This run uses the IHP SG13G2 PDK with a modified .lib file. The gates' delay, capacitance and power values were changed, so the results differ from those of the original IHP SG13G2. The other PDK files (.lef, .gds, wire RC) are unchanged.

[config.mk]
export PLATFORM = ihp-sg13g2
export DESIGN_NAME = mostrador7_mux
export DESIGN_NICKNAME = d
export VERILOG_FILES = /design/src/rtl/mostrador7_pkg.sv /design/src/rtl/seg7_hex_decode.sv /design/src/rtl/mostrador7_mux.sv
export SDC_FILE = /design/constraint.sdc
export NUM_CORES = 1
export LEC_CHECK = 0
export BUFFER_PORTS_ARGS = -buffer_cell sg13g2_buf_2
export CORE_MARGIN = 20
export CORE_UTILIZATION = 54
export DETAILED_ROUTE_END_ITERATION = 16
export LIB_FILES = /design/modified/sg13g2_stdcell_typ_1p20V_25C.lib
export PLACE_DENSITY = 0.76
export SLEW_MARGIN = 10
export SYNTH_ARGS = -nofsm -noshare
export SYNTH_HDL_FRONTEND = slang
export SYNTH_HIERARCHICAL = 1
export SYNTH_SLANG_ARGS = --single-unit
[constraint.sdc]
create_clock -name i_clk -period 7.92 [get_ports i_clk]
set_input_delay 1.188 -clock i_clk [delete_from_list [all_inputs] [get_ports i_clk]]
set_output_delay 1.188 -clock i_clk [all_outputs]
set_load 0.03 [all_outputs]
[src/rtl/mostrador7_pkg.sv]
// Shared types and constants for the multiplexed 7-segment display driver.
package mostrador7_pkg;

  typedef enum logic [1:0] {
    ST_IDLE  = 2'd0,
    ST_SHOW  = 2'd1,
    ST_BLANK = 2'd2
  } state_t;

  // Active-high segment patterns, bit 0 = a ... bit 6 = g, indexed by hex value.
  localparam logic [15:0][6:0] SEG7_LUT = {
    7'h71, 7'h79, 7'h5E, 7'h39, 7'h7C, 7'h77, 7'h6F, 7'h7F,
    7'h07, 7'h7D, 7'h6D, 7'h66, 7'h4F, 7'h5B, 7'h06, 7'h3F
  };

  function automatic int clog2_min1(input int v);
    return (v > 1) ? $clog2(v) : 1;
  endfunction

endpackage

[src/rtl/seg7_hex_decode.sv]
// Combinational hex digit to active-high 7-segment pattern.
module seg7_hex_decode
  import mostrador7_pkg::*;
(
  input  logic [3:0] i_hex,
  output logic [6:0] o_seg
);

  assign o_seg = SEG7_LUT[i_hex];

endmodule

[src/rtl/mostrador7_mux.sv]
// Time-multiplexed N-digit 7-segment driver with blanking gaps, shadow
// registers, per-digit blink and a frame pulse; all pins are registered.
module mostrador7_mux
  import mostrador7_pkg::*;
#(
  parameter int N_DIG      = 4,
  parameter int DIV        = 50000,
  parameter int BLANK_CYC  = 2,
  parameter int BLINK_FR   = 64,
  parameter int ACTIVE_LOW = 1
) (
  input  logic               i_clk,
  input  logic               i_rst,
  input  logic               i_en,
  input  logic               i_ld,
  input  logic [4*N_DIG-1:0] i_codes,
  input  logic [N_DIG-1:0]   i_dp,
  input  logic [N_DIG-1:0]   i_blink,
  output logic [6:0]         o_segs,
  output logic               o_seg_p,
  output logic [N_DIG-1:0]   o_seg_d,
  output logic               o_frame
);

  localparam int CW = clog2_min1((DIV > BLANK_CYC) ? DIV : BLANK_CYC);
  localparam int IW = clog2_min1(N_DIG);
  localparam int FW = clog2_min1(BLINK_FR);

  localparam logic          INV        = (ACTIVE_LOW != 0);
  localparam logic [CW-1:0] SHOW_LAST  = CW'(DIV - 1);
  localparam logic [CW-1:0] BLANK_LAST = CW'(BLANK_CYC - 1);
  localparam logic [IW-1:0] IDX_LAST   = IW'(N_DIG - 1);
  localparam logic [FW-1:0] FR_LAST    = FW'(BLINK_FR - 1);

  state_t             r_state, w_state_nxt;
  logic [IW-1:0]      r_idx, w_idx_nxt;
  logic [CW-1:0]      r_cnt, w_cnt_nxt;
  logic [FW-1:0]      r_fcnt, w_fcnt_nxt;
  logic               r_phase, w_phase_nxt;
  logic               r_frame, w_frame_nxt;
  logic [4*N_DIG-1:0] r_codes;
  logic [N_DIG-1:0]   r_dp, r_blink;

  logic               w_show_entry, w_dark;
  logic [3:0]         w_hex;
  logic [6:0]         w_seg_ah;
  logic [6:0]         w_segs_pin;
  logic               w_segp_pin;
  logic [N_DIG-1:0]   w_segd_pin;

  // State, counters and shadow registers.
  always_ff @(posedge i_clk) begin
    if (i_rst) begin
      r_state <= ST_IDLE;
      r_idx   <= '0;
      r_cnt   <= '0;
      r_fcnt  <= '0;
      r_phase <= 1'b0;
      r_frame <= 1'b0;
      r_codes <= '0;
      r_dp    <= '0;
      r_blink <= '0;
    end else begin
      r_state <= w_state_nxt;
      r_idx   <= w_idx_nxt;
      r_cnt   <= w_cnt_nxt;
      r_fcnt  <= w_fcnt_nxt;
      r_phase <= w_phase_nxt;
      r_frame <= w_frame_nxt;
      if (i_ld) begin
        r_codes <= i_codes;
        r_dp    <= i_dp;
        r_blink <= i_blink;
      end
    end
  end

  always_comb begin
    w_state_nxt = r_state;
    w_idx_nxt   = r_idx;
    w_cnt_nxt   = r_cnt;
    w_fcnt_nxt  = r_fcnt;
    w_phase_nxt = r_phase;
    w_frame_nxt = 1'b0;
    if (!i_en) begin
      w_state_nxt = ST_IDLE;
      w_idx_nxt   = '0;
      w_cnt_nxt   = '0;
      w_fcnt_nxt  = '0;
      w_phase_nxt = 1'b0;
    end else begin
      case (r_state)
        ST_IDLE: begin
          w_state_nxt = ST_SHOW;
          w_idx_nxt   = '0;
          w_cnt_nxt   = '0;
        end
        ST_SHOW: begin
          if (r_cnt == SHOW_LAST) begin
            w_state_nxt = ST_BLANK;
            w_cnt_nxt   = '0;
          end else begin
            w_cnt_nxt = r_cnt + 1'b1;
          end
        end
        ST_BLANK: begin
          if (r_cnt == BLANK_LAST) begin
            w_state_nxt = ST_SHOW;
            w_cnt_nxt   = '0;
            if (r_idx == IDX_LAST) begin
              w_idx_nxt   = '0;
              w_frame_nxt = 1'b1;
              if (r_fcnt == FR_LAST) begin
                w_fcnt_nxt  = '0;
                w_phase_nxt = ~r_phase;
              end else begin
                w_fcnt_nxt = r_fcnt + 1'b1;
              end
            end else begin
              w_idx_nxt = r_idx + 1'b1;
            end
          end else begin
            w_cnt_nxt = r_cnt + 1'b1;
          end
        end
        default: begin
          w_state_nxt = ST_IDLE;
          w_idx_nxt   = '0;
          w_cnt_nxt   = '0;
        end
      endcase
    end
  end

  seg7_hex_decode u_dec (
    .i_hex (w_hex),
    .o_seg (w_seg_ah)
  );

  // Pin values for the digit about to be lit; the shadow read here is the
  // pre-LD value when a load coincides with SHOW entry.
  always_comb begin
    w_show_entry = (w_state_nxt == ST_SHOW) && (r_state != ST_SHOW);
    w_hex        = r_codes[{w_idx_nxt, 2'b00} +: 4];
    w_dark       = w_phase_nxt & r_blink[w_idx_nxt];
    w_segs_pin   = (w_dark ? 7'h00 : w_seg_ah) ^ {7{INV}};
    w_segp_pin   = (~w_dark & r_dp[w_idx_nxt]) ^ INV;
    w_segd_pin   = (N_DIG'(1) << w_idx_nxt) ^ {N_DIG{INV}};
  end

  always_ff @(posedge i_clk) begin
    if (i_rst || (w_state_nxt != ST_SHOW)) begin
      o_segs  <= {7{INV}};
      o_seg_p <= INV;
      o_seg_d <= {N_DIG{INV}};
    end else if (w_show_entry) begin
      o_segs  <= w_segs_pin;
      o_seg_p <= w_segp_pin;
      o_seg_d <= w_segd_pin;
    end
  end

  assign o_frame = r_frame;

endmodule
[ihp-sg13g2_excerpts/config.mk]
# From ihp-sg13g2/config.mk (excerpt)
# The design's config.mk overrides what is set with ?=.
export DONT_USE_CELLS += \
sg13g2_lgcp_1 \
sg13g2_sighold \
sg13g2_slgcp_1 \
sg13g2_dfrbp_2
export IO_PLACER_V ?= Metal2
export IO_PLACER_H ?= Metal3
export CORE_MARGIN ?= 17.5
export PLACE_DENSITY ?= 0.65
export MIN_ROUTING_LAYER    ?= Metal2
export MAX_ROUTING_LAYER    ?= Metal5
[ihp-sg13g2_excerpts/tech.lef]
# From ihp-sg13g2/lef/sg13g2_tech.lef (excerpt)
LAYER Metal2
  TYPE ROUTING ;
  DIRECTION VERTICAL ;
  PITCH 0.48 ;
  WIDTH 0.20 ;
END Metal2
LAYER Metal3
  TYPE ROUTING ;
  DIRECTION HORIZONTAL ;
  PITCH 0.42 ;
  WIDTH 0.20 ;
END Metal3
LAYER Metal4
  TYPE ROUTING ;
  DIRECTION VERTICAL ;
  PITCH 0.48 ;
  WIDTH 0.20 ;
END Metal4
LAYER Metal5
  TYPE ROUTING ;
  DIRECTION HORIZONTAL ;
  PITCH 0.42 ;
  WIDTH 0.20 ;
END Metal5
# From ihp-sg13g2/lef/sg13g2_stdcell.lef (excerpt)
SITE CoreSite
  CLASS CORE ;
  SIZE 0.48 BY 3.78 ;
END CoreSite
[ihp-sg13g2_excerpts/setRC.tcl]
# From ihp-sg13g2/setRC.tcl (excerpt)
# kohm/um and pF/um, for estimates until the routed wires are extracted.
set_layer_rc -layer Metal2 -resistance 2.53519E-03 -capacitance 1.69121E-04
set_layer_rc -layer Metal3 -resistance 1.54329E-03 -capacitance 1.82832E-04
set_layer_rc -layer Metal4 -resistance 6.31424E-04 -capacitance 1.66454E-04
set_layer_rc -layer Metal5 -resistance 6.84051E-04 -capacitance 8.57431E-05
set_wire_rc -signal -resistance 2.07259E-03 -capacitance 1.73072E-04
set_wire_rc -clock -resistance 2.48603E-03 -capacitance 1.44812E-04
[ihp-sg13g2_excerpts/modified/cells.lib]
/* modified .lib (not the original values) */
/* Excerpt of the modified library that the flow read. It holds, for a selection of cell families,
   the type with the most instances after synthesis (run 1). It also covers part of the worst setup
   path after synthesis (run 1). Delay tables are given for some arcs of that path, cut to the rows
   and columns near its slews and loads. Where several tables fit an arc's edges, the slowest sets
   its delay; tables that set no delay on this path are left out. Further tables are examples, with
   their first few index points only. Other cells, attributes and tables are omitted. */
/* /design/modified/sg13g2_stdcell_typ_1p20V_25C.lib (modified) */
library (sg13g2_stdcell_typ_1p20V_25C) {
  delay_model : table_lookup;
  capacitive_load_unit (1,pf);
  leakage_power_unit : "1pW";
  time_unit : "1ns";
  voltage_unit : "1V";
  nom_voltage : 1.2;
  power_lut_template (POWER_7x7ds1) {
    variable_1 : input_transition_time;
    variable_2 : total_output_net_capacitance;
  }
  lu_table_template (TIMING_DELAY_7x7ds1) {
    variable_1 : input_net_transition;
    variable_2 : total_output_net_capacitance;
  }
  power_lut_template (passive_POWER_7x1ds1) {
    variable_1 : input_transition_time;
  }
  cell (sg13g2_a21oi_1) {
    area : 9.072;
    cell_leakage_power : 82.4234;
    pin (Y) {
      direction : "output";
      function : "!((A1*A2)+B1)";
      timing () {
        related_pin : "B1";
        timing_sense : negative_unate;
        timing_type : combinational;
        when : "(A1 * !A2)";
        cell_rise (TIMING_DELAY_7x7ds1) {
          index_1 ("0.0186, 0.0966");
          index_2 ("0.001, 0.0234");
          values ( \
            "0.049562, 0.199228", \
            "0.0800511, 0.238693" \
          );
        }
      }
      internal_power () {
        related_pin : "B1";
        rise_power (POWER_7x7ds1) {
          index_1 ("0.0186, 0.0966, 0.174");
          index_2 ("0.001, 0.0234");
          values ( \
            "0.00337331, 0.00404636", \
            "0.0032839, 0.00367202", \
            "0.00351554, 0.00355687" \
          );
        }
      }
    }
    pin (A1) {
      direction : "input";
      capacitance : 0.00316462;
    }
    pin (A2) {
      direction : "input";
      capacitance : 0.00320196;
    }
    pin (B1) {
      direction : "input";
      capacitance : 0.0030222;
    }
  }
  cell (sg13g2_and2_1) {
    area : 9.072;
    cell_leakage_power : 115.592;
    pin (X) {
      direction : "output";
      function : "(A*B)";
    }
    pin (A) {
      direction : "input";
      capacitance : 0.00244086;
    }
    pin (B) {
      direction : "input";
      capacitance : 0.00243468;
    }
  }
  cell (sg13g2_and4_1) {
    area : 14.5152;
    pin (X) {
      direction : "output";
      function : "(A*B*C*D)";
      timing () {
        related_pin : "D";
        timing_sense : positive_unate;
        timing_type : combinational;
        cell_fall (TIMING_DELAY_7x7ds1) {
          index_1 ("0.0186, 0.0966");
          index_2 ("0.001, 0.0234");
          values ( \
            "0.0853296, 0.152855", \
            "0.130434, 0.198515" \
          );
        }
      }
    }
    pin (A) {
      direction : "input";
      capacitance : 0.00227498;
    }
    pin (B) {
      direction : "input";
      capacitance : 0.00239596;
    }
    pin (C) {
      direction : "input";
      capacitance : 0.00239154;
    }
    pin (D) {
      direction : "input";
      capacitance : 0.00239918;
    }
  }
  cell (sg13g2_buf_1) {
    area : 7.2576;
    cell_leakage_power : 129.071;
    pin (X) {
      direction : "output";
      function : "A";
    }
    pin (A) {
      direction : "input";
      capacitance : 0.00301031;
    }
  }
  cell (sg13g2_buf_4) {
    area : 14.5152;
    pin (X) {
      direction : "output";
      function : "A";
      timing () {
        related_pin : "A";
        timing_sense : positive_unate;
        timing_type : combinational;
        cell_fall (TIMING_DELAY_7x7ds1) {
          index_1 ("0.0186, 0.0966");
          index_2 ("0.001, 0.0936");
          values ( \
            "0.0711868, 0.144376", \
            "0.113823, 0.188163" \
          );
        }
      }
    }
    pin (A) {
      direction : "input";
      capacitance : 0.00492386;
    }
  }
  cell (sg13g2_dfrbpq_1) {
    area : 48.9888;
    cell_leakage_power : 408.413;
    pin (Q) {
      direction : "output";
      function : "IQ";
      timing () {
        related_pin : "CLK";
        timing_sense : non_unate;
        timing_type : rising_edge;
        cell_rise (TIMING_DELAY_7x7ds1) {
          index_1 ("0.0186, 0.0966, 0.174");
          index_2 ("0.001, 0.0234");
          values ( \
            "0.228216, 0.323472", \
            "0.283069, 0.379165", \
            "0.320546, 0.416465" \
          );
        }
      }
    }
    pin (CLK) {
      direction : "input";
      capacitance : 0.00285277;
      internal_power () {
        rise_power (passive_POWER_7x1ds1) {
          index_1 ("0.0186, 0.0966");
          values ( \
            "0.019111, 0.0184427" \
          );
        }
      }
    }
    pin (D) {
      direction : "input";
      capacitance : 0.00146221;
    }
    pin (RESET_B) {
      direction : "input";
      capacitance : 0.00523926;
    }
    ff (IQ,IQN) {
      clear : "RESET_B'";
      clocked_on : "CLK";
      next_state : "D";
    }
  }
  cell (sg13g2_inv_1) {
    area : 5.4432;
    cell_leakage_power : 37.8019;
    pin (Y) {
      direction : "output";
      function : "!(A)";
      timing () {
        related_pin : "A";
        timing_sense : negative_unate;
        timing_type : combinational;
        cell_fall (TIMING_DELAY_7x7ds1) {
          index_1 ("0.0186, 0.0966, 0.174");
          index_2 ("0.001, 0.0234");
          values ( \
            "0.0298257, 0.108222", \
            "0.0595263, 0.176775", \
            "0.0756102, 0.227843" \
          );
        }
      }
    }
    pin (A) {
      direction : "input";
      capacitance : 0.00341227;
    }
  }
  cell (sg13g2_mux2_1) {
    area : 18.144;
    cell_leakage_power : 253.729;
    pin (X) {
      direction : "output";
      function : "(!S*A0)+(S*A1)";
      timing () {
        related_pin : "A0";
        timing_sense : positive_unate;
        timing_type : combinational;
        cell_rise (TIMING_DELAY_7x7ds1) {
          index_1 ("0.0186, 0.0966");
          index_2 ("0.001, 0.0234, 0.039");
          values ( \
            "0.0730967, 0.138437, 0.179507", \
            "0.105955, 0.171603, 0.212762" \
          );
        }
      }
    }
    pin (A0) {
      direction : "input";
      capacitance : 0.00378155;
    }
    pin (A1) {
      direction : "input";
      capacitance : 0.00392307;
    }
    pin (S) {
      direction : "input";
      capacitance : 0.00686842;
    }
  }
  cell (sg13g2_nand2_1) {
    area : 7.2576;
    cell_leakage_power : 62.5591;
    pin (Y) {
      direction : "output";
      function : "!(A*B)";
      internal_power () {
        related_pin : "B";
        rise_power (POWER_7x7ds1) {
          index_1 ("0.0186, 0.0966");
          index_2 ("0.001, 0.0234, 0.039");
          values ( \
            "0.0025895, 0.00278536, 0.0027526", \
            "0.00238699, 0.00260465, 0.00261155" \
          );
        }
      }
    }
    pin (A) {
      direction : "input";
      capacitance : 0.0040403;
    }
    pin (B) {
      direction : "input";
      capacitance : 0.00416937;
    }
  }
  cell (sg13g2_nand3_1) {
    area : 9.072;
    pin (Y) {
      direction : "output";
      function : "!(A*B*C)";
      timing () {
        related_pin : "C";
        timing_sense : negative_unate;
        timing_type : combinational;
        cell_fall (TIMING_DELAY_7x7ds1) {
          index_1 ("0.0966, 0.174");
          index_2 ("0.001, 0.0234");
          values ( \
            "0.0978136, 0.26404", \
            "0.117869, 0.295216" \
          );
        }
      }
    }
    pin (A) {
      direction : "input";
      capacitance : 0.00403168;
    }
    pin (B) {
      direction : "input";
      capacitance : 0.00421329;
    }
    pin (C) {
      direction : "input";
      capacitance : 0.00417084;
    }
  }
  cell (sg13g2_nor2_1) {
    area : 7.2576;
    cell_leakage_power : 88.7281;
    pin (Y) {
      direction : "output";
      function : "!(A+B)";
    }
    pin (A) {
      direction : "input";
      capacitance : 0.00310149;
    }
    pin (B) {
      direction : "input";
      capacitance : 0.00297744;
    }
  }
  cell (sg13g2_nor2b_1) {
    area : 9.072;
    pin (Y) {
      direction : "output";
      function : "!(A+!B_N)";
      timing () {
        related_pin : "B_N";
        timing_sense : positive_unate;
        timing_type : combinational;
        cell_fall (TIMING_DELAY_7x7ds1) {
          index_1 ("0.0186, 0.0966");
          index_2 ("0.001, 0.0234");
          values ( \
            "0.0571608, 0.109531", \
            "0.0895541, 0.14307" \
          );
        }
      }
    }
    pin (A) {
      direction : "input";
      capacitance : 0.00298195;
    }
    pin (B_N) {
      direction : "input";
      capacitance : 0.00231125;
    }
  }
  cell (sg13g2_o21ai_1) {
    area : 9.072;
    cell_leakage_power : 103.845;
    pin (Y) {
      direction : "output";
      function : "!((A1+A2)*B1)";
      timing () {
        related_pin : "A1";
        timing_sense : negative_unate;
        timing_type : combinational;
        cell_rise (TIMING_DELAY_7x7ds1) {
          index_1 ("0.0186, 0.0966");
          index_2 ("0.001, 0.0234");
          values ( \
            "0.0868939, 0.290715", \
            "0.123953, 0.332842" \
          );
        }
      }
    }
    pin (A1) {
      direction : "input";
      capacitance : 0.00320297;
    }
    pin (A2) {
      direction : "input";
      capacitance : 0.00317357;
    }
    pin (B1) {
      direction : "input";
      capacitance : 0.00304915;
    }
  }
  cell (sg13g2_or4_1) {
    area : 14.5152;
    cell_leakage_power : 151.413;
    pin (X) {
      direction : "output";
      function : "(A+B+C+D)";
      timing () {
        related_pin : "B";
        timing_sense : positive_unate;
        timing_type : combinational;
        cell_fall (TIMING_DELAY_7x7ds1) {
          index_1 ("0.0186, 0.0966, 0.174");
          index_2 ("0.001, 0.0234");
          values ( \
            "0.252042, 0.372879", \
            "0.288913, 0.409968", \
            "0.316443, 0.438346" \
          );
        }
      }
    }
    pin (A) {
      direction : "input";
      capacitance : 0.00344184;
    }
    pin (B) {
      direction : "input";
      capacitance : 0.00332121;
    }
    pin (C) {
      direction : "input";
      capacitance : 0.00327764;
    }
    pin (D) {
      direction : "input";
      capacitance : 0.00316845;
    }
  }
  cell (sg13g2_tiehi) {
    area : 7.2576;
    cell_leakage_power : 59.2274;
    pin (L_HI) {
      direction : "output";
      function : "1";
    }
  }
  cell (sg13g2_xor2_1) {
    area : 14.5152;
    cell_leakage_power : 164.487;
    pin (X) {
      direction : "output";
      function : "(A^B)";
      timing () {
        related_pin : "B";
        timing_sense : positive_unate;
        timing_type : combinational;
        when : "!A";
        cell_fall (TIMING_DELAY_7x7ds1) {
          index_1 ("0.174, 0.3294, 0.6408, 1.263");
          index_2 ("0.001, 0.0234, 0.039");
          values ( \
            "0.193478, 0.286169, 0.338249", \
            "0.237172, 0.334387, 0.386566", \
            "0.294731, 0.401836, 0.455058", \
            "0.368138, 0.489925, 0.545805" \
          );
        }
      }
    }
    pin (A) {
      direction : "input";
      capacitance : 0.00574527;
    }
    pin (B) {
      direction : "input";
      capacitance : 0.00513561;
    }
  }
}
The following results are with the modified .lib, not the original.
* Yosys cells after proc, flatten, opt, wreduce, memory -nomap -nowiden
Memories as Yosys holds them, arrays and structs flattened.
Index checks and enable logic that the tools add are counted.
** Storage, ports and cells
- Register bits after elaboration :: 64
- Latch bits :: 0
- Memory bits (writable) :: 0
- Bits in read-only memories :: 112
- Input port bits :: 28
- Output and inout bits :: 13
- Word-level logic and storage cells :: 69
- Memories kept :: 1
** Cells by class
- $add $sub $neg :: 3
- Multipliers :: 0
- Div/mod/pow operators :: 0
- $lt $le $gt $ge :: 2
- Equality and inequality tests :: 9
- Shifts and indexed selects :: 2
- Multiplexer cells :: 24
- Bitwise gates (word level) :: 10
- Reductions and logical operators :: 6
** Memories
- (no name shown) :: depth 16, width 7, rd ports 1, clocked after Yosys merged registers in 0, write ports 0, RTL line seg7_hex_decode.sv:9 : assign o_seg = SEG7_LUT[i_hex];
** Operator list (count)
- 16-bit two-way mux :: 2
- 16-bit case mux with 2 select lines :: 1
- 16-bit by 1-bit adder with 16-bit output, second input constant :: 1
- 16-bit by 1-bit equality test with 1-bit output, second input constant :: 1
- 16-bit equality test, second input constant :: 1
- 16-bit by 5-bit variable part select with 4-bit output :: 1
- 7-bit two-way mux :: 2
- 2-bit two-way mux :: 6
- 1-bit two-way mux :: 8
- 7-bit inverter :: 1
- 6-bit by 1-bit adder with 6-bit output, second input constant :: 1
- 6-bit equality test, second input constant :: 1
- 6-bit two-way mux :: 1
- 1-bit inverter :: 6
- 2-bit case mux with 3 select lines :: 1
- 4-bit by 5-bit < comparator with 1-bit output, second input constant :: 1
- 1-bit binary-select mux with 2-bit select :: 2
- 2-bit by 1-bit equality test with 1-bit output, second input constant :: 2
- 2-bit equality test, second input constant :: 2
- 2-bit by 1-bit inequality test with 1-bit output, second input constant :: 2
- 4-bit inverter :: 1
- 2-bit case mux with 2 select lines :: 1
- 4-bit OR reduction :: 1
- 1-bit by 2-bit << shifter with 4-bit output, first input constant :: 1
- 8 further kinds :: 9

* Depth between registers and ports, before layout
Gate-level depths: netlist (run 1).
- Depth after elaboration :: 11
- Gate-level depth with buffers :: 15
- Depth with buffers taken out :: 13

* Hierarchy
The synthesis (run 1) kept the hierarchy.
** By module, submodules not included
- mostrador7_mux :: times used 1, cells an instance 363, area an instance 6039.7 sq um
- seg7_hex_decode :: times used 1, cells an instance 31, area an instance 330.1 sq um

* Worst setup path before layout (run 1)
Ideal clock, no wire load.
- Path type :: input port to flip-flop
- Start :: in i_en
- End :: reg o_segs[3]
- Setup time :: 0.190 ns
- Arrival time :: 2.795 ns
- Data required time :: 7.730 ns
- Setup slack :: 4.935 ns
- Stages on the path :: 12
- Path buffers :: 1
- Path through :: nor2b_1 > and4_1 > or4_1 > buf_4 > nand2_1 > nand3_1 > xor2_1 > and2_1 > a21oi_1 > inv_1 > a22oi_1 > nand3_1
** On the way
- Longest elaborated chain between the ends :: 6
- Elaborated cells on any way between the ends :: 15
- Those cells by class :: eq/ne: 2; shift: 1; mux: 7; bitwise: 2; reduce/logical: 2; memory: 1
** Ends and longest elaborated chain
- start: declaration :: RTL line mostrador7_mux.sv:14 : input logic i_en,
- 2-bit two-way mux :: RTL line mostrador7_mux.sv:85 : if (!i_en) begin
- 16-bit by 5-bit variable part select with 4-bit output :: RTL line mostrador7_mux.sv:144 : w_hex = r_codes[{w_idx_nxt, 2'b00} +: 4];
- net w_hex[2] :: RTL line mostrador7_mux.sv:45 : logic [3:0] w_hex;
- memory read 16 x 7 bit
- 7-bit two-way mux (not written as such) :: RTL line seg7_hex_decode.sv:9
- net w_seg_ah[3] :: RTL line mostrador7_mux.sv:46 : logic [6:0] w_seg_ah;
- 7-bit two-way mux :: RTL line mostrador7_mux.sv:146 : w_segs_pin = (w_dark ? 7'h00 : w_seg_ah) ^ {7{INV}};
- 7-bit inverter (no source line)
- end signal: assignment :: RTL line mostrador7_mux.sv:153 : o_segs <= {7{INV}};
- end signal: assignment :: RTL line mostrador7_mux.sv:157 : o_segs <= w_segs_pin;
- end: declaration :: RTL line mostrador7_mux.sv:19 : output logic [6:0] o_segs,
The timed path passes the listed nets, and every way through them passes these cells. The select of a mux whose other input is x is not followed.
A chain may end at the register's enable or synchronous reset.

* Worst setup path in the final report (run 1)
- Start :: reg r_cnt[10]
- End :: reg o_segs[5]
** On the way
- Longest elaborated chain between the ends :: 9
- Elaborated cells on any way between the ends :: 24
- Those cells by class :: eq/ne: 4; shift: 1; mux: 14; bitwise: 2; reduce/logical: 2; memory: 1
** Ends and longest elaborated chain
- start: declaration :: RTL line mostrador7_mux.sv:37 : logic [CW-1:0] r_cnt, w_cnt_nxt;
- start signal: assignment :: RTL line mostrador7_mux.sv:66 : r_cnt <= w_cnt_nxt;
- 16-bit by 1-bit equality test with 1-bit output :: RTL line mostrador7_mux.sv:107 : if (r_cnt == BLANK_LAST) begin
- 2-bit two-way mux :: RTL line mostrador7_mux.sv:107
- 2-bit case mux with 2 select lines :: RTL line mostrador7_mux.sv:92 : case (r_state)
- 2-bit two-way mux :: RTL line mostrador7_mux.sv:85
- 16-bit by 5-bit variable part select with 4-bit output :: RTL line mostrador7_mux.sv:144
- net w_hex[0] :: RTL line mostrador7_mux.sv:45
- memory read 16 x 7 bit
- 7-bit two-way mux (not written as such) :: RTL line seg7_hex_decode.sv:9
- net w_seg_ah[5] :: RTL line mostrador7_mux.sv:46
- 7-bit two-way mux :: RTL line mostrador7_mux.sv:146
- 7-bit inverter (no source line)
The timed path passes the listed nets, and every way through them passes these cells. The select of a mux whose other input is x is not followed.

* Use of the excerpt's cells after synthesis (run 1)
** Instances and area
- dfrbpq_1 :: count 64, total area 3135.3 sq um
- nand2_1 :: count 52, total area 377.4 sq um
- nor2_1 :: count 39, total area 283.0 sq um
- a21oi_1 :: count 34, total area 308.4 sq um
- nand3_1 :: count 26, total area 235.9 sq um
- xor2_1 :: count 14, total area 203.2 sq um
- and2_1 :: count 11, total area 99.8 sq um
- buf_1 :: count 11, total area 79.8 sq um
- inv_1 :: count 9, total area 49.0 sq um
- nor2b_1 :: count 7, total area 63.5 sq um
- mux2_1 :: count 5, total area 90.7 sq um
- and4_1 :: count 4, total area 58.1 sq um
- o21ai_1 :: count 4, total area 36.3 sq um
- buf_4 :: count 3, total area 43.5 sq um
- or4_1 :: count 3, total area 43.5 sq um
- tiehi :: count 1, total area 7.3 sq um
- types not in the excerpt (21) :: count 107, total area 1255.0 sq um
- total :: count 394, total area 6369.8 sq um

* Worst setup path after synthesis (run 1), arc by arc
Ideal clock, no wire load.
** Start of the path
- Path type :: input port to flip-flop
- Input arrival :: 1.1880 ns
** Arcs
- nor2b_1 :: pins B_N->Y, edge in and out fall->fall, slew at the input 0.0000 ns, fanout 1, output load 0.0024 pF, cell delay 0.0526 ns, arrival at the output 1.2406 ns
- and4_1 :: pins D->X, edge in and out fall->fall, slew at the input 0.0327 ns, fanout 1, output load 0.0033 pF, cell delay 0.1004 ns, arrival at the output 1.3409 ns
- or4_1 :: pins B->X, edge in and out fall->fall, slew at the input 0.0287 ns, fanout 1, output load 0.0047 pF, cell delay 0.2768 ns, arrival at the output 1.6178 ns
- buf_4 :: pins A->X, edge in and out fall->fall, slew at the input 0.0661 ns, fanout 8, output load 0.0281 pF, cell delay 0.1188 ns, arrival at the output 1.7366 ns
- nand2_1 :: pins A->Y, edge in and out fall->rise, slew at the input 0.0427 ns, fanout 1, output load 0.0044 pF, cell delay 0.0470 ns, arrival at the output 1.7836 ns
- nand3_1 :: pins B->Y, edge in and out rise->fall, slew at the input 0.0407 ns, fanout 9, output load 0.0334 pF, cell delay 0.3049 ns, arrival at the output 2.0885 ns
- xor2_1 :: pins B->X, edge in and out fall->fall, slew at the input 0.3430 ns, fanout 1, output load 0.0024 pF, cell delay 0.2460 ns, arrival at the output 2.3345 ns
- and2_1 :: pins A->X, edge in and out fall->fall, slew at the input 0.1276 ns, fanout 2, output load 0.0061 pF, cell delay 0.1259 ns, arrival at the output 2.4604 ns
- a21oi_1 :: pins B1->Y, edge in and out fall->rise, slew at the input 0.0372 ns, fanout 1, output load 0.0035 pF, cell delay 0.0736 ns, arrival at the output 2.5340 ns
- inv_1 :: pins A->Y, edge in and out rise->fall, slew at the input 0.0901 ns, fanout 1, output load 0.0031 pF, cell delay 0.0677 ns, arrival at the output 2.6017 ns
- a22oi_1 :: pins B2->Y, edge in and out fall->rise, slew at the input 0.0448 ns, fanout 1, output load 0.0043 pF, cell delay 0.0878 ns, arrival at the output 2.6895 ns
- nand3_1 :: pins C->Y, edge in and out rise->fall, slew at the input 0.1127 ns, fanout 1, output load 0.0015 pF, cell delay 0.1055 ns, arrival at the output 2.7950 ns
** At the end point
- Arrival time :: 2.7950 ns
- Data required time :: 7.7298 ns
- Setup slack :: 4.9348 ns

The following results are with the modified .lib, not the original.
==> results by group, run 1 <==
Die
  • Site row count: 28
  • Initial core utilization: 55.73%
  • Die W: 148.6 um
  • Die area: 0.02209 sq mm
  • CORE AREA: 0.01143 sq mm
  • Tapcells: 0
  • IO Count: 41
  • Die Y: 148.6 um

STA
  • Fmax: 333.4 MHz
  • Worst Max-Slew Pin Slew: 0.7897 ns
  • Worst hold slack: 0.4310 ns
  • Final Skew: 0.004341 ns
  • Tmin final: 2.999 ns
  • Period utilization: 37.87%
  • Setup TNS: 0 ns
  • RSZ-0062 raised after global routing: false
  • Setup Viol. Count Final: 0
  • Slew Viols, Final: 0
  • Relative slew slack: 68.51%
  • Hold Fails Final Rpt: 0
  • Max-fanout violation count: 1

Clocking
  • # clock sinks: 64
  • Worst-skew pair later-pin latency: 0.44 ns
  • CTS H-tree lvls: 4
  • Cells resized by post-CTS repair: 0
  • CTS Hold Bufs: 0
  • Postcts setup bufs: 0
  • CTS buffer count: 17
  • Clock Path Buffers: 2
  • CTS Root Cell: buf_4
  • Clock-pin slew on the worst setup and hold paths: 0.04 ns
  • CTS tree: done

Synth
  • Synth area leaders: dfrbpq_1 (49%), nand2_1 (5.9%), a21oi_1 (4.8%)
  • Syn Inst Count: 394
  • Count of cell types in the netlist: 37
  • Synthesis-stage register bit count: 64
  • Mean Syn Cell Area: 16.17 sq um
  • Synth top area share: 49.22%
  • YS warnings: 4
  • Area leader, netlist: dfrbpq_1
  • Sequential share of the synthesized area: 49.22%
  • Top FF cell, synth: dfrbpq_1
  • Synth Cell Area: 0.006370 sq mm

Drt
  • Antenna viol nets, final: 0
  • Drt wl/cell: 20.45 um
  • DR pass1 iterations: 4
  • DR iter-0 viols: 126
  • Drc violations: 0
  • Wirelength, routed: 10.49 mm
  • DR vias: 2781
  • Via/cell ratio: 5.421

Cells and area
  • Layout cell share with drive strength beyond 1: 13.45%
  • Synth-to-Final Area Change: 17.26%
  • Nets@finish: 543
  • Antenna Diode Count: 0
  • Commonest non-fill, non-tap cells in the layout: dfrbpq_1 (64), tiehi (64), nand2_1 (52)

Pwr
  • Leak Pwr: 276.3 nW
  • Pwr Density: 154.4 mW/mm^2
  • Total chip power: 0.001154 W
  • VDD IR max: 1.440 mV

Global route
  • First-pass GRT wire length: 17.28 mm
  • Gr usage total: 6.956%
  • Largest net degree at the start of global routing: 17
  • Vias in the first global route: 2912
  • Initial antenna violation count: 0
  • GR Overflow Total: 0

Worst setup path
  • Arrival time worst endpoint: 3.20 ns
  • Critical path class: reg -> reg
  • Max FO, Critical Path: 8
  • CP endpoint kind: flop
  • CP Data Required Time: 8.12 ns
  • Critical path startpoint category: flop

Placed design
  • # port buffers: 40
  • Dpl hpwl: 8.194 mm
  • RePlAce Congestion: 0.5325

Run
  • Max Cap Viol: 0

Run status
  • Status: complete, but fails checks
  • Failing checks: max-fanout violations

Worst hold path
  • Hold Crit Class: reg -> reg
[routing by layer]
layer / GRT usage [%] / routed length (um)
Metal5: 0 / 0
Metal4: 0 / 124
Metal3: 11.27 / 4608
Metal2: 17.28 / 5760
[registers in the layout, summed over array words and instances, names as in the netlist]
register and cells:
o_seg_d 4, r_state 2, o_segs 7, r_idx 2, r_phase 1, r_codes 16, o_seg_p 1, r_blink 4
r_cnt 16, r_fcnt 6, r_dp 4, o_frame 1
[worst max-delay path, stage by stage (launching register included)]
cell	delay, ns
dfrbpq_1	0.33
nor4_2	0.21
nand4_1	0.31
o21ai_1	0.24
nand3_1	0.22
and2_1	0.21
nand2_1	0.08
nand3_1	0.33
buf_1	0.25
nor2b_1	0.10
a221oi_1	0.18
inv_1	0.09
a22oi_1	0.10
nand3_1	0.11
[Yosys cell counts (2+ instances only)]
library cell and number:
buf_2 7, nor4_2 3, and4_1 4, a22oi_1 15, buf_1 11, xor2_1 14, mux2_2 2, o21ai_1 4
inv_1 9, nor4_1 2, a21oi_1 34, nor3_1 7, a221oi_1 3, dfrbpq_1 64, or4_1 3, nand3_1 26
nor2_1 39, xnor2_1 11, buf_4 3, buf_8 2, and2_1 11, a21o_1 6, nor2b_1 7, nand4_1 6
nand2_1 52, nand2b_1 33, mux2_1 5, inv_2 2
[worst paths after layout]
kind	end	cells after the start	slack (ns)	from
hold / removal	o_seg_d[2]	1	0.43	o_seg_d[2]
hold reg to reg	o_seg_d[2]	1	0.43	o_seg_d[2]
setup / recovery	o_segs[5]	13	4.92	r_cnt[10]
setup reg to reg	o_segs[5]	13	4.92	r_cnt[10]
[kinds of logic after synthesis]
kind of cell / share of synthesized area [%]
and+or+nand+nor: 27.29
DFF: 49.22
AOI/OAI and AO/OA: 10.07
buffers and inverters: 5.554
xor gates and xnor gates: 5.697
muxes: 2.051
other: 0.1139
[power breakdown]
part           internal (W)  switching [W]   total, W
clock              0.000237      0.0000960   0.000333
sequential         0.000764     0.00000422   0.000768
combinational     0.0000256      0.0000265  0.0000521
[through the flow]
stage | setup WS (ns) | utilization (%) | instances | area [sq um]
final | 4.921 | 65.35 | 513 | 7470
after CTS | 4.958 | 65.35 | 513 | 7470
after detailed placement | 4.507 | 61.92 | 496 | 7078
after global routing | 4.697 | 65.35 | 513 | 7470
after floorplan | 4.935 | - | 457 | 6828
after global placement | 4.597 | 61.92 | 496 | 7078
[layout make-up]
cell class | count | area [sq um]
clock buffers | 17 | 391.9
fillers | 594 | 3961
inverters | 12 | 74.39
multi-input cells | 293 | 2874
flip-flops and latches | 64 | 3135
tie cells | 64 | 464.5
repair buffers | 63 | 529.8
Power figures use the tool's default switching activity.
==> run 2: changes to the inputs <==
==> constraint.sdc (replaced) <==
create_clock -name i_clk -period 2.9 [get_ports i_clk]
set_input_delay 0.435 -clock i_clk [delete_from_list [all_inputs] [get_ports i_clk]]
set_output_delay 0.435 -clock i_clk [all_outputs]
set_load 0.03 [all_outputs]
The following results are with the modified .lib, not the original.
==> run 2 against run 1 <==
The run still ends with max-fanout violations unresolved. Cell count is 1.2% higher. Die area unchanged. Critical endpoint unchanged. Critical path type unchanged. Clock-buffer cell count did not move.
==> results by group, run 2 (synthesis results as in run 1) <==
Run status
  • Status: complete, but fails checks
  • Failing checks: max-fanout violations

STA
  • Worst Max-Slew Pin Slew: 0.3721 ns (-0.4175 ns)
  • Fmax: 370.8 MHz (+11%)
  • Setup Viol. Count Final: 0 (unchanged)
  • Max-fanout violation count: 1 (unchanged)
  • Setup TNS: 0 ns (unchanged)
  • Slew Viols, Final: 0 (unchanged)
  • Tmin final: 2.697 ns (-0.3028 ns)
  • Final worst slack: 0.2034 ns (-4.717 ns)
  • Period utilization: 92.99% (+55 points)
  • Final Skew: 0.003485 ns (-0.0008551 ns)
  • Relative slew slack: 85.16% (+17 points)
  • RSZ-0062 raised after global routing: false
  • Hold Fails Final Rpt: 0 (unchanged)

Clocking
  • CTS tree: done
  • Worst-skew pair later-pin latency: 0.43 ns (about the same)
  • CTS buffer count: 17 (unchanged)
  • Clock Path Buffers: 2 (unchanged)
  • Clock-pin slew on the worst setup and hold paths: 0.04 ns (about the same)
  • CTS Root Cell: buf_4
  • # clock sinks: 64 (unchanged)
  • CTS H-tree lvls: 4 (unchanged)
  • CTS Hold Bufs: 0 (unchanged)

Worst setup path
  • Arrival time worst endpoint: 2.93 ns (-0.27 ns)
  • CP max stage delay: 0.46 ns (+0.13 ns)
  • Critical path class: reg -> reg
  • CP Data Required Time: 3.13 ns (-4.99 ns)
  • CP endpoint kind: flop
  • Delay-heaviest family, CP: simple AND/OR/NAND/NOR gates
  • Worst Path Buf+Inv: 2 (unchanged)
  • Stages on worst setup path: 12 (-1)
  • Reg-to-reg startpoint: r_cnt[6]
  • CP max-delay cell: or4_1
  • Worst Setup SP: r_cnt[6]
  • Max FO, Critical Path: 8 (unchanged)
  • Critical path, cell by cell: nor4_2 -> and4_2 -> nor2_2 -> or4_1 -> nand2_1 -> nand3_1 -> inv_1 -> nor2_1 -> a221oi_1 -> inv_1 -> a22oi_1 -> nand3_1
  • Register-to-Register Path Depth: 12 (-1)
  • Critical path startpoint category: flop

Die
  • Die W: 148.6 um (unchanged)
  • CORE AREA: 0.01143 sq mm (unchanged)
  • Die Y: 148.6 um (unchanged)
  • Tapcells: 0 (unchanged)
  • IO Count: 41 (unchanged)
  • Initial core utilization: 55.73% (unchanged)
  • Die area: 0.02209 sq mm (unchanged)
  • Site row count: 28 (unchanged)

Cells and area
  • Layout cell share with drive strength beyond 1: 14.07% (+0.62 points)
  • Biggest registers after layout: r_cnt: 16 flops, r_codes: 16 flops, o_segs: 7 flops
  • Commonest non-fill, non-tap cells in the layout: dfrbpq_1 (64), tiehi (64), nand2_1 (52)
  • Final design utilization: 65.86% (+0.51 points)
  • Fillers: 588 (-1.0%)
  • Synth-to-Final Area Change: 18.17%
  • Antenna Diode Count: 0 (unchanged)
  • Fin cells: 519 (+1.2%)
  • Nets@finish: 549 (+1.1%)

Drt
  • Routed wl Metal4: 265 um (+110%)
  • DR iter-0 viols: 137 (+8.7%)
  • Wirelength, routed: 10.84 mm (+3.3%)
  • Antenna viol nets, final: 0 (unchanged)
  • DR vias: 2882 (+3.6%)
  • Via/cell ratio: 5.553 (+2.4%)
  • Drt wl/cell: 20.89 um (+2.1%)
  • Metal2 wire length: 5.749 mm (-0.19%)
  • Length of routed Metal3 wiring: 4.827 mm (+4.8%)
  • DR pass1 iterations: 4 (unchanged)
  • Drc violations: 0 (unchanged)

Worst hold path
  • Hold Crit Class: in -> reg
  • Critical hold path startpoint: i_codes[7]
  • Min-Delay Path Depth: 3 (+2)

Placed design
  • Place WS: 0.1380 ns (-4.369 ns)
  • # port buffers: 40 (unchanged)
  • Number of instances in the placed design: 500 (+0.81%)
  • RePlAce Congestion: 0.5292 (-0.62%)
  • Dpl hpwl: 8.462 mm (+3.3%)

Global route
  • Largest net degree at the start of global routing: 17 (unchanged)
  • Gr usage total: 7.186% (+0.23 points)
  • GR Overflow Total: 0 (unchanged)
  • Initial antenna violation count: 0 (unchanged)
  • First-pass GRT wire length: 17.87 mm (+3.4%)
  • Vias in the first global route: 3027 (+3.9%)

Pwr
  • Pwr Density: 418.4 mW/mm^2 (+170%)
  • Leak Pwr: 273.2 nW (-1.1%)
  • VDD IR max: 6.497 mV (+350%)

Run
  • Max Cap Viol: 0 (unchanged)
run 2: what timing repair did:
item / 4_1_cts / 5_1_grt
setup buffers: 0 / 2
resized for setup: 0 / 2
hold endpoints to repair: 0 / 0
setup endpoints to repair: 0 / 7
run 2: power by group:
group | total, W | switching, W | internal [W]
Sequential | 0.00210 | 0.0000117 | 0.00209
Clock | 0.000905 | 0.000258 | 0.000647
Combinational | 0.000146 | 0.0000739 | 0.0000716
Total | 0.00315 | 0.000344 | 0.00281
run 2: layer usage:
layer	vias up	share of wire, %	track usage (%)
Metal1	1570	-	-
Metal2	1260	53	17.85
Metal3	52	45	11.40
Metal4	0	2.4	0.3191
Metal5	-	0	0
run 2: tightest hold or removal path, stage by stage:
cell and delay (ns):
buf_2 0.07, nand2_1 0.04, a21oi_1 0.06
run 2: path summary, 6_finish.rpt:
path           endpoint  slack, ns
min          r_codes[7]       0.22
max reg2reg   o_segs[5]       0.20
max           o_segs[5]       0.20
min reg2reg  o_seg_d[2]       0.43
run 2: final cells by class:
type / count / area (sq um) / share of cell area, %
Clock buffer: 17 / 391.9 / 5.206
Inverter: 12 / 74.39 / 0.9882
Timing Repair Buffer: 69 / 582.4 / 7.737
Sequential cell: 64 / 3135 / 41.65
Multi-Input combinational cell: 293 / 2879 / 38.25
Tie cell: 64 / 464.5 / 6.170
run 2: through the flow:
stage	area (sq um)	total power (W)	hold WS, ns
3_5_place_dp	7107	0.002265	0.4220
3_3_place_gp	7107	0.002262	0.4185
5_1_grt	7528	0.003213	0.1897
6_report	7528	0.003150	0.2174
4_1_cts	7499	0.003161	0.1997
2_1_floorplan	6828	0.002219	0.3994
==> run 3: changes to the inputs <==
--- a/config.mk
+++ b/config.mk
@@ -11,8 +11,8 @@
 export DETAILED_ROUTE_END_ITERATION = 16
 export LIB_FILES = /design/modified/sg13g2_stdcell_typ_1p20V_25C.lib
 export PLACE_DENSITY = 0.76
+export SETUP_SLACK_MARGIN = 0.5
 export SLEW_MARGIN = 10
 export SYNTH_ARGS = -nofsm -noshare
 export SYNTH_HDL_FRONTEND = slang
-export SYNTH_HIERARCHICAL = 1
 export SYNTH_SLANG_ARGS = --single-unit
The following results are with the modified .lib, not the original.
==> run 3 against run 2 <==
The run still ends with max-fanout violations unresolved. Cell count rose by 12%. Largest power group unchanged. Critical path type unchanged. Worst setup slack improved by 0.13 ns. Highest routed layer is now Metal5. Non-clock buffer count rose by 48.
==> results by group, run 3 <==
Run status
  • Status: complete, but fails checks
  • Failing checks: max-fanout violations

Cells and area
  • Antenna Diode Count: 0 (unchanged)
  • Nets@finish: 596 (+8.6%)
  • Multi-input gate area: 0.002879 sq mm (unchanged)
  • Synth-to-Final Area Change: 30.74%
  • Register Area: 0.003153 sq mm (+0.58%)
  • Fillers: 492 (-16%)
  • Layout cell share with drive strength beyond 1: 18.93% (+4.9 points)
  • Biggest registers after layout: r_cnt: 16 flops, r_codes: 16 flops, o_segs: 7 flops
  • Final design utilization: 74.16% (+8.3 points)
  • Commonest non-fill, non-tap cell in the layout: buf_1
  • Commonest non-fill, non-tap cells in the layout: buf_1 (73), tiehi (64), nand2_1 (56)

Drt
  • Wirelength, routed: 12.20 mm (+13%)
  • Drc violations: 0 (unchanged)
  • Via/cell ratio: 5.501 (-0.94%)
  • Drt wl/cell: 20.99 um (+0.50%)
  • DR pass1 iterations: 5 (+1)
  • Antenna viol nets, final: 0 (unchanged)
  • DR vias: 3196 (+11%)
  • DR iter-0 viols: 163 (+19%)

Synth
  • Compound-Gate Fraction of Synth Area: 12.99% (+2.9 points)
  • Post-synthesis mux area share: 0.8824% (-1.2 points)
  • Post-synthesis xor/xnor area fraction: 5.177% (-0.52 points)
  • Largest family of logic cells by synthesized area: simple AND/OR/NAND/NOR gates
  • Count leader, synth: dfrbpq_1
  • Top FF cell, synth: dfrbpq_1
  • Count of cell types in the netlist: 33 (-11%)
  • Sequential share of the synthesized area: 50.83% (+1.6 points)
  • Synth area leaders: dfrbpq_1 (51%), nand2_1 (6.9%), a21oi_1 (5.4%)
  • Area leader, netlist: dfrbpq_1
  • Synth top area share: 50.83% (+1.6 points)
  • YS warnings: 1 (-3)
  • Synthesis-stage register bit count: 64 (unchanged)
  • Synth Cell Area: 0.006169 sq mm (-3.2%)
  • Syn Inst Count: 388 (-1.5%)
  • Synth top cells by count: dfrbpq_1 (64), nand2_1 (59), nor2_1 (38), a21oi_1 (37), nand2b_1 (34)
  • Simple-gate share of the synthesized area: 26.53% (-0.76 points)
  • Mean Syn Cell Area: 15.90 sq um (-1.7%)

STA
  • Final Skew: 0.004803 ns (+0.001318 ns)
  • Fmax: 389.9 MHz (+5.1%)
  • Tmin final: 2.565 ns (-0.1319 ns)
  • Setup Viol. Count Final: 0 (unchanged)
  • Setup TNS: 0 ns (unchanged)
  • Slew Viols, Final: 0 (unchanged)
  • Worst Max-Slew Pin Slew: 0.4123 ns (+0.04018 ns)
  • RSZ-0062 raised after global routing: true
  • Hold Fails Final Rpt: 0 (unchanged)
  • Period utilization: 88.44% (-4.5 points)
  • Relative slew slack: 83.56% (-1.6 points)
  • Max-fanout violation count: 1 (unchanged)
  • Final worst slack: 0.3353 ns (+0.1319 ns)

Global route
  • Initial antenna violation count: 0 (unchanged)
  • Largest net degree at the start of global routing: 17 (unchanged)
  • First-pass GRT wire length: 18.80 mm (+5.2%)
  • GR Overflow Total: 0 (unchanged)
  • Vias in the first global route: 3157 (+4.3%)
  • Gr usage total: 7.603% (+0.42 points)

Worst hold path
  • Hold Crit Class: in -> reg

Clocking
  • CTS tree: done
  • CTS Hold Bufs: 0 (unchanged)
  • Clock-pin slew on the worst setup and hold paths: 0.04 ns (about the same)
  • CTS buffer count: 17 (unchanged)
  • Worst-skew pair later-pin latency: 0.43 ns (about the same)
  • CTS H-tree lvls: 4 (unchanged)
  • Clock Path Buffers: 2 (unchanged)
  • CTS Root Cell: buf_4
  • # clock sinks: 64 (unchanged)

Worst setup path
  • Max FO, Critical Path: 6 (-2)
  • CP Data Required Time: 3.13 ns (about the same)
  • CP endpoint kind: flop
  • Critical path startpoint category: flop
  • Arrival time worst endpoint: 2.80 ns (-0.13 ns)
  • Critical path class: reg -> reg

Pwr
  • Leak Pwr: 220.3 nW (-19%)
  • VDD IR max: 7.119 mV (+9.6%)
  • Pwr Density: 406.0 mW/mm^2 (-3.0%)

Die
  • IO Count: 41 (unchanged)
  • Site row count: 27 (-3.6%)
  • Die W: 146.9 um (-1.2%)
  • Tapcells: 0 (unchanged)
  • Die area: 0.02158 sq mm (-2.3%)
  • Initial core utilization: 56.72% (+0.99 points)
  • CORE AREA: 0.01088 sq mm (-4.9%)
  • Die Y: 146.9 um (-1.2%)

Run
  • Max Cap Viol: 0 (unchanged)

Placed design
  • Place WS: 0.09609 ns (-0.04191 ns)
  • # port buffers: 40 (unchanged)
  • Dpl hpwl: 8.589 mm (+1.5%)
  • RePlAce Congestion: 0.5091 (-3.8%)
run 3: cells by family (layout without fill, tap and decap cells):
family	Yosys count	after routing
AND/OR/NAND/NOR	189	189
buffers and inverters	30	160
XOR/XNOR	22	22
other	1	64
AO/OA/AOI/OAI	79	79
multiplexers	3	3
flip-flops	64	64
run 3: cell type report:
type | count | share of cell area, %
sequential | 64 | 39.10
multi-input combinational | 293 | 35.70
timing repair buffer | 117 | 12.46
clock buffer | 32 | 6.209
tie | 64 | 5.759
inverter | 11 | 0.7649
run 3: timing repair:
action | CTS | global route
gates cloned | 0 | 0
pin swaps | 16 | 19
setup endpoints to repair | 8 | 11
setup buffers | 36 | 9
gates resized for setup | 13 | 22
run 3: path summary, 6_finish.rpt:
| check | start | cells past startpoint | slack, ns | endpoint |
|---|---|---|---|---|
| setup / recovery | r_cnt[12] | 16 | 0.34 | o_seg_d[2] |
| hold / removal | i_rst | 2 | 0.21 | r_codes[3] |
| setup reg to reg | r_cnt[12] | 16 | 0.34 | o_seg_d[2] |
| hold reg to reg | r_codes[0] | 2 | 0.45 | r_codes[0] |
run 3: where the power goes:
| group | total [W] | switching, W | internal (W) |
|---|---|---|---|
| logic | 0.000153 | 0.0000772 | 0.0000761 |
| registers | 0.00210 | 0.0000129 | 0.00209 |
| clock network | 0.00102 | 0.000286 | 0.000735 |
| total | 0.00327 | 0.000377 | 0.00290 |
run 3: per-stage QoR:
| step | power, W | instance area, sq um | hold slack (ns) | std cells |
|---|---|---|---|---|
| finish | 0.003275 | 8065 | 0.2085 | 581 |
| global route | 0.003337 | 8065 | 0.1915 | 581 |
| CTS | 0.003272 | 7887 | 0.1927 | 572 |
| detailed placement | 0.002257 | 7076 | 0.4345 | 504 |
| global placement | 0.002255 | 7076 | 0.4273 | 504 |
| floorplan | 0.002207 | 6635 | 0.3952 | 451 |
run 3: layer usage:
metal / routed length (um) / GRT usage (%)
Metal4: 652 / 0
Metal5: 1 / 0
Metal3: 5007 / 11.68
Metal2: 6536 / 19.72
run 3: critical path, cell delays in order, from the launching register on:
cell	delay [ns]
dfrbpq_1	0.28
nor4_2	0.18
nand4_1	0.23
buf_2	0.17
or4_2	0.31
a21oi_2	0.18
buf_1	0.14
buf_1	0.10
buf_1	0.10
buf_1	0.08
buf_1	0.07
buf_1	0.09
buf_1	0.09
buf_1	0.09
buf_1	0.09
buf_1	0.08
o21ai_1	0.09
